==> config.mk <==
export PLATFORM = asap7
export DESIGN_NAME = multi_stage_controller
export DESIGN_NICKNAME = d
export VERILOG_FILES = /design/src/rtl/msc_pkg.sv /design/src/rtl/msc_decoder.sv /design/src/rtl/multi_stage_controller.sv
export SDC_FILE = /design/constraint.sdc
export NUM_CORES = 1
export LEC_CHECK = 0
export ABC_AREA = 1
export BUFFER_PORTS_ARGS = -buffer_cell BUFx2_ASAP7_75t_R
export CAP_MARGIN = 20
export CORE_AREA = 2 2 8.3 8.5
export CORNER = TC
export CTS_BUF_LIST = BUFx16f_ASAP7_75t_R
export CTS_CLUSTER_DIAMETER = 8
export DETAILED_ROUTE_END_ITERATION = 8
export DIE_AREA = 0 0 10.3 10.5
export PLACE_DENSITY = 0.85
export SETUP_SLACK_MARGIN = 40.0
export SYNTH_ARGS = -nofsm -noshare
export SYNTH_HDL_FRONTEND = slang
export SYNTH_SLANG_ARGS = --single-unit
==> constraint.sdc <==
# times in ps, capacitances in fF
create_clock -name CLKb -period 180 [get_ports CLKb]
set_input_delay 0 -clock CLKb [delete_from_list [all_inputs] [get_ports CLKb]]
set_output_delay 0 -clock CLKb [all_outputs]
set_load 2 [all_outputs]
==> src/rtl/msc_pkg.sv <==
// Shared types and constants for the multi-stage instruction sequencer.
package msc_pkg;

    typedef enum logic [2:0] {
        IDLE = 3'd0,
        T1   = 3'd1,
        T2   = 3'd2,
        T3   = 3'd3,
        FIN  = 3'd4
    } state_t;

    typedef enum logic [1:0] {
        CLS_ALU  = 2'b00,
        CLS_MOV  = 2'b01,
        CLS_ADDI = 2'b10,
        CLS_SUBI = 2'b11
    } cls_t;

    localparam logic [3:0] FN_ADD = 4'b0010;
    localparam logic [3:0] FN_SUB = 4'b0011;
    localparam logic [3:0] FN_INV = 4'b0100;
    localparam logic [3:0] FN_FLP = 4'b0101;
    localparam logic [3:0] FN_AND = 4'b0110;
    localparam logic [3:0] FN_OR  = 4'b0111;
    localparam logic [3:0] FN_XOR = 4'b1000;
    localparam logic [3:0] FN_LSL = 4'b1001;
    localparam logic [3:0] FN_LSR = 4'b1010;
    localparam logic [3:0] FN_ASR = 4'b1011;

    // Instruction field positions (fixed for a 10-bit instruction word)
    localparam int CLS_HI = 9;
    localparam int CLS_LO = 8;
    localparam int RX_HI  = 7;
    localparam int RX_LO  = 6;
    localparam int RY_HI  = 5;
    localparam int RY_LO  = 4;
    localparam int FN_HI  = 3;
    localparam int FN_LO  = 0;

endpackage

==> src/rtl/msc_decoder.sv <==
// Combinational instruction decode: class, one-hot register selects and
// legality of the ALU function code.
module msc_decoder
    import msc_pkg::*;
#(
    parameter int N    = 10,
    parameter int NREG = 4
) (
    input  logic [N-1:0]    ir_i,
    output cls_t            cls_o,
    output logic [NREG-1:0] rx_oh_o,
    output logic [NREG-1:0] ry_oh_o,
    output logic            legal_o
);

    logic [1:0] rx;
    logic [1:0] ry;
    logic [3:0] fn;

    assign cls_o   = cls_t'(ir_i[CLS_HI:CLS_LO]);
    assign rx      = ir_i[RX_HI:RX_LO];
    assign ry      = ir_i[RY_HI:RY_LO];
    assign fn      = ir_i[FN_HI:FN_LO];

    assign rx_oh_o = NREG'(1) << rx;
    assign ry_oh_o = NREG'(1) << ry;

    // Only the ALU class carries a function code; the other classes are always legal
    assign legal_o = (cls_o != CLS_ALU) || ((fn >= FN_ADD) && (fn <= FN_ASR));

endmodule

==> src/rtl/multi_stage_controller.sv <==
// Falling-edge instruction sequencer driving ALU and register-file controls.
// Optional macro MSC_ILLEGAL_TRAP_EN adds the ERR port and illegal-FN trapping.
module multi_stage_controller
    import msc_pkg::*;
#(
    parameter int N    = 10,
    parameter int NREG = 4
) (
    input  logic            CLKb,
    input  logic            RSTb,
    input  logic [N-1:0]    INSTR,
    input  logic            IVALID,
    output logic            IREADY,
    output logic [N-1:0]    IR_BUS,
    output logic            EXTout,
    output logic [NREG-1:0] Rout,
    output logic [NREG-1:0] Rin,
    output logic            Ain,
    output logic            Gin,
    output logic            Gout,
    output logic [3:0]      FN,
    output logic            DONE
`ifdef MSC_ILLEGAL_TRAP_EN
    ,
    output logic            ERR
`endif
);

    state_t          state_q, state_d;
    logic [N-1:0]    ir_q, ir_d;
    cls_t            cls;
    logic [NREG-1:0] rx_oh;
    logic [NREG-1:0] ry_oh;
    logic            legal;
    logic            trap;
    logic [3:0]      fn_alu;

    msc_decoder #(.N(N), .NREG(NREG)) u_dec (
        .ir_i    (ir_q),
        .cls_o   (cls),
        .rx_oh_o (rx_oh),
        .ry_oh_o (ry_oh),
        .legal_o (legal)
    );

`ifdef MSC_ILLEGAL_TRAP_EN
    assign trap = ~legal;
`else
    logic unused_legal;
    assign unused_legal = legal;
    assign trap         = 1'b0;
`endif

    assign fn_alu = ((cls == CLS_ALU) && !trap) ? ir_q[FN_HI:FN_LO] : 4'b0000;

    always_ff @(negedge CLKb or negedge RSTb) begin
        if (!RSTb) begin
            state_q <= IDLE;
            ir_q    <= '0;
        end else begin
            state_q <= state_d;
            ir_q    <= ir_d;
        end
    end

    always_comb begin
        state_d = state_q;
        ir_d    = ir_q;
        IREADY  = 1'b0;
        EXTout  = 1'b0;
        Rout    = '0;
        Rin     = '0;
        Ain     = 1'b0;
        Gin     = 1'b0;
        Gout    = 1'b0;
        FN      = 4'b0000;
        DONE    = 1'b0;
`ifdef MSC_ILLEGAL_TRAP_EN
        ERR     = 1'b0;
`endif
        unique case (state_q)
            IDLE: begin
                // Gated so the upstream never sees ready while reset is held
                IREADY = RSTb;
                if (IVALID) begin
                    ir_d    = INSTR;
                    state_d = T1;
                end
            end
            T1: begin
                FN = fn_alu;
                if (cls == CLS_MOV) begin
                    Rout    = ry_oh;
                    Rin     = rx_oh;
                    state_d = FIN;
                end else if (trap) begin
                    state_d = FIN;
                end else begin
                    Rout    = rx_oh;
                    Ain     = 1'b1;
                    state_d = T2;
                end
            end
            T2: begin
                FN  = fn_alu;
                Gin = 1'b1;
                if (cls == CLS_ALU) begin
                    Rout = ry_oh;
                end else begin
                    EXTout = 1'b1;
                end
                state_d = T3;
            end
            T3: begin
                FN      = fn_alu;
                Gout    = 1'b1;
                Rin     = rx_oh;
                state_d = FIN;
            end
            FIN: begin
                DONE    = 1'b1;
`ifdef MSC_ILLEGAL_TRAP_EN
                ERR     = trap;
`endif
                state_d = IDLE;
            end
            default: state_d = IDLE;
        endcase
    end

    // The latched instruction is only visible on the bus while it is the driver
    assign IR_BUS = EXTout ? ir_q : '0;

endmodule
==> flow_summary.yaml, run 1 <==
power_and_ir_drop:
  max-vdd-ir-drop_uv: 15600
  power_density_mw_per_mm2: 44900
  totalPowerFinal_uw: 1440
  swShare: 0.435
  p_comb_frac: 0.735
  p_seq_frac: 0.128
  power.share.clock: 0.137
  power_switching_uw: 627
  internal_power_uw: 815
  p_leak_uw: 0.0316
routing:
  detail-route-antenna-nets: 0
  route.detailed.drc: 0
  firstDrtPassIters: 2
  drt_iter0_markers: 26
  vias_per_cell: 5.85
  vias: 1690
  drt-total-wl_microns: 573
  avgRoutedWirePerCell_microns: 1.98
grt:
  groute.usage.overall: 0.0656
  grt_max_degree: 15
  overflow: 0
  grt_pass1_wl_microns: 902
  grt_pass1_vias: 1739
cts:
  cts_sinks: 13
  cts_made_buffers: 3
  cts_htree_levels: 1
  clk_path_buf_depth: 2
  cts_tree: "done"
  clk_pin_slew_ps: 10
  clk-insertion-delay-late_ps: 48
  clock-root-buffer: "BUFx16f"
yosys:
  syn_area_per_cell_sq_um: 0.136
  syn_area_sq_um: 18.1
  ys_ff_latch: 13
  ys_types: 26
  synth_cells: 133
  seq_area_frac_synth: 0.272
  ys_warn_count: 1
timing:
  finClkSkew_ps: 3.81
  slew_violations: 0
  tns_ps: -4546
  relSlewSlack: 0.786
  worstMarginPinSlew_ps: 68.4
  rsz0062_at_grt: "true"
  setup_slack_ps: -150
  hold_viol: 0
  finalSetupViolCount: 40
placement:
  portBuffers: 40
  hpwl_microns: 382
  place_ws_ps: -113
  routabilityCongestion: 0.481
final_layout:
  area_growth_pct: 77.4
  final_util: 0.833
  n_antenna_cell: 0
  nFillCells: 160
  drive_gt1_frac: 0.564
  final_net_count: 257
floorplanning:
  start_util: 0.469
  io_pins: 41
  std_cell_rows: 23
  die_height_microns: 10.5
  core-area_sq_um: 38.6
  die_area_sq_um: 108
  die_w_microns: 10.3
setup_path:
  endpoint_kind: "primary output"
  slowest_stage: "DFFASRHQNx1"
  path_cells: "NAND2x2 -> BUFx6f -> NOR2x1 -> NAND2x2 -> OAI21x1 -> BUFx2"
  setup.worst_path.start_class: "flop"
  slowest_delay_ps: 74
  reg2reg_slack_ps: -61
  path_class: "flop to primary output"
  worstPathArrival_ps: 330
  crit_top_cell: "NAND2x2"
  timing.critical_path.from: "ir_q[8]$_DFFE_NN0P_"
  r2r_start: "state_q[0]$_DFFE_NN0P_"
  crit_fanout: 5
  required_ps: 180
run:
  drv_cap: 0
status:
  violations: "setup timing"
  status: "complete, but fails checks"
hold_path:
  min_path_type: "input pin to async pin"
==> cells in the mapped netlist <==
library cell | n | area [sq um]
AND3x1 | 9 | 0.787
AO21x2 | 1 | 0.102
BUFx2 | 1 | 0.0729
TIEHIx1 | 1 | 0.0437
AOI211x1 | 1 | 0.175
NOR3x2 | 1 | 0.292
INVx1 | 10 | 0.437
INVx2 | 4 | 0.233
OAI21x1 | 4 | 0.467
AND3x4 | 4 | 0.816
NAND2x1 | 17 | 1.49
BUFx4f | 1 | 0.117
NOR2x1 | 21 | 1.84
NAND2x2 | 3 | 0.437
NAND3x2 | 1 | 0.292
BUFx12f | 4 | 1.05
AND2x2 | 8 | 0.700
NOR3x1 | 11 | 1.76
OA211x2 | 1 | 0.117
INVx3 | 1 | 0.0729
AND2x4 | 2 | 0.292
INVx4 | 1 | 0.0875
AOI21x1 | 11 | 1.28
DFFASRHQNx1 | 13 | 4.93
OA21x2 | 1 | 0.102
INVx5 | 1 | 0.102
==> flip-flops by register name (all words and copies together) (netlist names) <==
name	count
ir_q	10
state_q	3
==> final timing paths <==
| path | to | cells after the start |
|---|---|---|
| min in group CLKb | ir_q[3]$_DFFE_NN0P_ | 3 |
| max in group asynchronous | ir_q[5]$_DFFE_NN0P_ | 1 |
| max | Rout[0] | 6 |
| min | ir_q[6]$_DFFE_NN0P_ | 1 |
| max reg2reg | ir_q[6]$_DFFE_NN0P_ | 7 |
| min reg2reg | ir_q[0]$_DFFE_NN0P_ | 3 |
==> per-stage QoR <==
| step | hold WS, ps | std cells | area [sq um] |
|---|---|---|---|
| floorplan | 19.4 | 145 | 20.4 |
| global placement | 75.4 | 260 | 26.7 |
| detailed placement | 77.9 | 260 | 26.7 |
| CTS | 50.4 | 285 | 31.6 |
| global route | 48.8 | 289 | 32.1 |
| finish | 49.3 | 289 | 32.1 |
==> power groups by stage <==
stage / clock, uW / combinational, uW / sequential, uW
final: 198 / 1060 / 184
after global routing: 208 / 1100 / 186
after global placement: 17.7 / 791 / 187
after CTS: 193 / 1020 / 182
after floorplan: 17.7 / 586 / 200
after detailed placement: 17.7 / 807 / 189
==> layout make-up <==
| type | instances | area [sq um] | share of cell area |
|---|---|---|---|
| inverters | 16 | 0.904 | 0.0282 |
| repair buffers | 88 | 9.64 | 0.300 |
| flip-flops and latches | 13 | 4.93 | 0.153 |
| well taps | 46 | 1.34 | 0.0418 |
| tie cells | 13 | 0.569 | 0.0177 |
| clock buffers | 3 | 0.962 | 0.0300 |
| clock inverters | 14 | 0.612 | 0.0191 |
| multi-input cells | 96 | 13.2 | 0.410 |
==> logic make-up (layout without fill, tap and decap cells) <==
group | count (synthesis) | in the layout | share of synthesized area
AOI/OAI and AO/OA | 19 | 19 | 0.124
DFF | 13 | 13 | 0.272
other | 1 | 13 | 0.00242
buffers and inverters | 23 | 121 | 0.120
and+or+nand+nor | 77 | 77 | 0.481
==> layer usage <==
layer / vias up / track usage / wire length [microns]
M5: 2 / 0.0386 / 48
M3: 106 / 0.146 / 310
M1: 619 / - / -
M2: 920 / 0.111 / 167
M6: 0 / 0 / 0
M4: 43 / 0.0230 / 46
M7: - / 0 / 0
==> cells in the final DEF, fill, tap and decap left out <==
master,n
AO21x2,1
OA211x2,1
BUFx16f,3
AOI21x1,11
INVx2,3
NOR2x1,20
BUFx4f,3
DFFASRHQNx1,13
AOI211x1,1
BUFx2,13
NAND2x1,16
AND3x1,5
INVx1,23
BUFx6f,29
NAND2x2,4
TIEHIx1,13
AND2x2,5
BUFx3,41
OAI21x1,4
BUFx12f,2
INVx4,1
INVx5,1
NAND3x2,1
AND2x4,5
INVx3,2
OA21x2,1
NOR2x2,1
AND3x4,8
NOR3x2,12
==> what timing repair did <==
action,in CTS,in global routing
resized for setup,78,5
hold buffers,0,0
setup buffers,8,4
pin swaps,15,9
endpoints found under the setup margin,41,41
gates cloned,1,0
==> critical path, delay by kind of cell (launching register included) <==
kind            cells  cell delay (ps)
compound gates      1               11
buf+inv             2               47
simple gates        3               59
flops               1               74
Note: power is estimated with default switching activity, not from simulation.
==> inputs of run 2 (changes only) <==
--- a/config.mk
+++ b/config.mk
@@ -15,6 +15,7 @@
 export DETAILED_ROUTE_END_ITERATION = 8
 export DIE_AREA = 0 0 10.3 10.5
 export PLACE_DENSITY = 0.85
+export REMOVE_ABC_BUFFERS = 1
 export SETUP_SLACK_MARGIN = 40.0
 export SYNTH_ARGS = -nofsm -noshare
 export SYNTH_HDL_FRONTEND = slang
==> flow_summary.yaml, run 2 (synthesis gave the netlist of run 1 again) <==
routing:
  vias_per_cell: 5.79
  detail-route-antenna-nets: 0
  drt-total-wl_microns: 533
  wl_m3_microns: 284
  m2_length_microns: 172
  drt_iter0_markers: 10
  firstDrtPassIters: 2
  avgRoutedWirePerCell_microns: 1.87
  m4RoutedLength_microns: 45
  vias: 1651
  route.detailed.drc: 0
final_layout:
  final_common_cell: "BUFx3"
  nFillCells: 140
  largest-register: "ir_q"
  area_growth_pct: 67.4
  n_antenna_cell: 0
  drive_gt1_frac: 0.540
  stdcell_area_sq_um: 30.3
  largest_reg_flops: 10
  final_net_count: 253
  final_util: 0.785
  final_cell_mix: "BUFx3, INVx1, NOR2x1"
  top_regs: "ir_q x10, state_q x3"
timing:
  finClkSkew_ps: 2.73
  slew_violations: 0
  finalSetupViolCount: 40
  tns_ps: -4534
  rsz0062_at_grt: "true"
  setup_slack_ps: -151
  hold_viol: 0
  worstMarginPinSlew_ps: 122
  relSlewSlack: 0.618
grt:
  overflow: 0
  groute.usage.overall: 0.0591
  grt_pass1_vias: 1543
  grt_pass1_wl_microns: 808
  grt_max_degree: 15
placement:
  routabilityCongestion: 0.501
  hpwl_microns: 353
  placed_area_sq_um: 25.0
  portBuffers: 40
power_and_ir_drop:
  power_switching_uw: 599
  power_density_mw_per_mm2: 44800
  totalPowerFinal_uw: 1360
  max-vdd-ir-drop_uv: 16900
  swShare: 0.442
  p_comb_frac: 0.718
  power.share.clock: 0.144
  internal_power_uw: 757
  p_leak_uw: 0.0279
  p_seq_frac: 0.137
cts:
  clk-insertion-delay-late_ps: 48
  cts_tree: "done"
  clk_path_buf_depth: 2
  clock-root-buffer: "BUFx16f"
  cts_made_buffers: 3
  ctsHoldBuffers: 0
  clk_pin_slew_ps: 10
  cts_htree_levels: 1
  cts_sinks: 13
setup_path:
  endpoint_kind: "primary output"
  path_class: "flop to primary output"
  slowest_delay_ps: 76
  crit_fanout: 8
  slowest_stage: "DFFASRHQNx1"
  setup.worst_path.start_class: "flop"
  worstPathArrival_ps: 331
  timing.critical_path.buf_inv: 2
  crit_family: "flip-flops"
  required_ps: 180
  path_cells: "NAND2x2 -> BUFx6f -> AND3x1 -> BUFx3"
status:
  status: "complete, but fails checks"
  violations: "setup timing"
run:
  drv_cap: 0
floorplanning:
  core-area_sq_um: 38.6
  std_cell_rows: 23
  die_w_microns: 10.3
  die_height_microns: 10.5
  io_pins: 41
  die_area_sq_um: 108
  start_util: 0.469
hold_path:
  min_path_type: "input pin to async pin"
-- run 2: layout make-up --
type,count,area [sq um],share of cell area
flip-flops and latches,13,4.93,0.163
multi-input cells,96,12.6,0.417
repair buffers,84,8.35,0.276
tie cells,13,0.569,0.0188
clock buffers,3,0.962,0.0318
clock inverters,14,0.612,0.0202
well taps,46,1.34,0.0443
inverters,16,0.889,0.0294
-- run 2: final timing paths --
kind | endpoint | startpoint | slack, ps | cells past startpoint
worst max-delay path | IR_BUS[0] | ir_q[9]$_DFFE_NN0P_ | -151 | 4
worst min-delay path | state_q[0]$_DFFE_NN0P_ | RSTb | 49 | 1
min in group CLKb | ir_q[6]$_DFFE_NN0P_ | INSTR[6] | 68 | 3
worst max register to register | ir_q[9]$_DFFE_NN0P_ | state_q[0]$_DFFE_NN0P_ | -48 | 6
worst min register to register | ir_q[3]$_DFFE_NN0P_ | ir_q[3]$_DFFE_NN0P_ | 88 | 4
max in group asynchronous | ir_q[7]$_DFFE_NN0P_ | RSTb | 113 | 1
-- run 2: per-stage QoR --
stage | std cells | setup slack, ps | hold WS, ps
after floorplan | 139 | -138 | 19.4
after global placement | 262 | -104 | 82.0
after detailed placement | 262 | -106 | 83.9
after CTS | 283 | -151 | 49.0
after global routing | 285 | -158 | 46.9
final | 285 | -151 | 48.9
-- run 2: power groups by stage --
stage	logic, uW	registers (uW)	clock network, uW
after global routing	1010	188	207
after global placement	751	189	17.7
after detailed placement	761	190	17.7
after floorplan	442	209	17.7
after CTS	931	190	194
final	974	186	196
-- run 2: layer usage --
| layer | global-route usage | share of wire |
|---|---|---|
| M2 | 0.107 | 0.32 |
| M3 | 0.128 | 0.53 |
| M4 | 0.0288 | 0.084 |
| M5 | 0.0229 | 0.056 |
| M6 | 0 | 0 |
| M7 | 0 | 0 |
-- run 2: timing repair --
item	CTS	global route
gates cloned	1	0
setup buffers	4	2
setup endpoints to repair	41	41
resized for setup	47	12
pin swaps	26	10
==> inputs of run 3 (changes only) <==
==> constraint.sdc (replaced) <==
# times in ps, capacitances in fF
create_clock -name CLKb -period 276 [get_ports CLKb]
set_input_delay 0 -clock CLKb [delete_from_list [all_inputs] [get_ports CLKb]]
set_output_delay 0 -clock CLKb [all_outputs]
set_load 2 [all_outputs]
==> flow_summary.yaml, run 3 (synthesis gave the netlist of run 1 again) <==
power_and_ir_drop:
  power_density_mw_per_mm2: 30100
  p_comb_frac: 0.730
  power.share.clock: 0.139
  internal_power_uw: 524
  p_leak_uw: 0.0292
  power_switching_uw: 407
  p_seq_frac: 0.132
  swShare: 0.437
  max-vdd-ir-drop_uv: 12800
timing:
  tns_ps: -2671
  setup_slack_ps: -104
  hold_viol: 0
  worstMarginPinSlew_ps: 122
  rsz0062_at_grt: "true"
  finClkSkew_ps: 3.44
  relSlewSlack: 0.618
  slew_violations: 0
  finalSetupViolCount: 28
cts:
  cts_tree: "done"
  cts_sinks: 13
  clock-root-buffer: "BUFx16f"
  clk_pin_slew_ps: 8
  cts_htree_levels: 1
  clk-insertion-delay-late_ps: 48
  ctsHoldBuffers: 0
  clk_path_buf_depth: 2
  cts_made_buffers: 3
final_layout:
  multi_input_area_sq_um: 12.6
  stdcell_area_sq_um: 30.9
  ff_latch_area_sq_um: 4.93
  final_cell_mix: "BUFx3, INVx1, BUFx6f"
  drive_gt1_frac: 0.545
  final_common_cell: "BUFx3"
  n_antenna_cell: 0
  nFillCells: 135
  area_growth_pct: 70.8
  top_regs: "ir_q x10, state_q x3"
  final_util: 0.802
  largest-register: "ir_q"
  final_net_count: 256
  largest_reg_flops: 10
status:
  violations: "setup timing"
  status: "complete, but fails checks"
setup_path:
  crit_fanout: 8
  setup.worst_path.start_class: "flop"
  timing.critical_path.buf_inv: 1
  slowest_delay_ps: 75
  slowest_stage: "DFFASRHQNx1"
  required_ps: 276
  path_class: "flop to primary output"
  crit_family: "simple AND/OR/NAND/NOR gates"
  crit_top_cell: "NAND2x2"
  path_cells: "NAND2x2 -> NOR2x1 -> NAND2x2 -> OAI21x1 -> BUFx3"
  endpoint_kind: "primary output"
  worstPathArrival_ps: 380
placement:
  routabilityCongestion: 0.506
  placed_area_sq_um: 24.6
  portBuffers: 40
  hpwl_microns: 343
grt:
  overflow: 0
  groute.usage.overall: 0.0598
  grt_pass1_vias: 1644
  grt_max_degree: 15
  grt_pass1_wl_microns: 831
floorplanning:
  start_util: 0.469
  die_height_microns: 10.5
  core-area_sq_um: 38.6
  io_pins: 41
  die_w_microns: 10.3
  die_area_sq_um: 108
  std_cell_rows: 23
routing:
  vias: 1682
  avgRoutedWirePerCell_microns: 2.04
  route.detailed.drc: 0
  firstDrtPassIters: 2
  drt_iter0_markers: 27
  detail-route-antenna-nets: 0
  vias_per_cell: 5.84
  drt-total-wl_microns: 587
run:
  drv_cap: 0
hold_path:
  min_path_type: "flop to flop"
-- run 3: final timing paths --
kind	startpoint	to	slack (ps)	cells past startpoint
worst max-delay path	ir_q[8]$_DFFE_NN0P_	Rout[0]	-104	5
worst min-delay path	ir_q[0]$_DFFE_NN0P_	ir_q[0]$_DFFE_NN0P_	74	3
worst max register to register	state_q[0]$_DFFE_NN0P_	ir_q[9]$_DFFE_NN0P_	25	7
worst min register to register	ir_q[0]$_DFFE_NN0P_	ir_q[0]$_DFFE_NN0P_	74	3
max in group asynchronous	RSTb	ir_q[4]$_DFFE_NN0P_	161	1
min in group asynchronous	RSTb	ir_q[7]$_DFFE_NN0P_	93	1
-- run 3: metrics by stage --
| step | std cells | total power [uW] | hold slack [ps] | setup WS (ps) |
|---|---|---|---|---|
| finish | 288 | 931 | 74.3 | -104 |
| global route | 288 | 963 | 78.0 | -111 |
| global placement | 258 | 612 | 70.7 | -57.1 |
| CTS | 282 | 829 | 71.5 | -99.2 |
| floorplan | 139 | 436 | 19.4 | -90.2 |
| detailed placement | 258 | 619 | 71.3 | -59.9 |
-- run 3: repair_timing --
action,in CTS,in global routing
resized for setup,58,20
endpoints found under the setup margin,28,38
cloned,0,2
pin swaps,21,13
setup buffers,8,4
-- run 3: layout make-up --
| type | instances | share of cell area |
|---|---|---|
| inverters | 16 | 0.0288 |
| flip-flops and latches | 13 | 0.159 |
| multi-input cells | 96 | 0.408 |
| tie cells | 13 | 0.0184 |
| well taps | 46 | 0.0434 |
| clock buffers | 3 | 0.0311 |
| repair buffers | 87 | 0.291 |
| clock inverters | 14 | 0.0198 |
-- run 3: worst register-to-register path, stage by stage (launching register included) --
cell         delay (ps)
DFFASRHQNx1          76
BUFx3                34
NAND3x2              23
BUFx3                23
BUFx6f               18
BUFx12f              20
NOR3x2               17
NOR2x1               16
-- run 3: per-layer routing --
metal / track usage / wire, microns / up-vias
M5: 0.0214 / 29 / 0
M2: 0.0993 / 176 / 898
M1: - / - / 616
M7: 0 / 0 / -
M6: 0 / 0 / 0
M4: 0.0233 / 54 / 37
M3: 0.143 / 326 / 131
-- run 3: power groups by stage --
stage	registers [uW]	logic (uW)	clock network, uW
5_1_grt	124	704	135
4_1_cts	121	583	125
3_3_place_gp	124	477	11.5
2_1_floorplan	136	288	11.5
6_report	123	679	129
3_5_place_dp	125	482	11.5
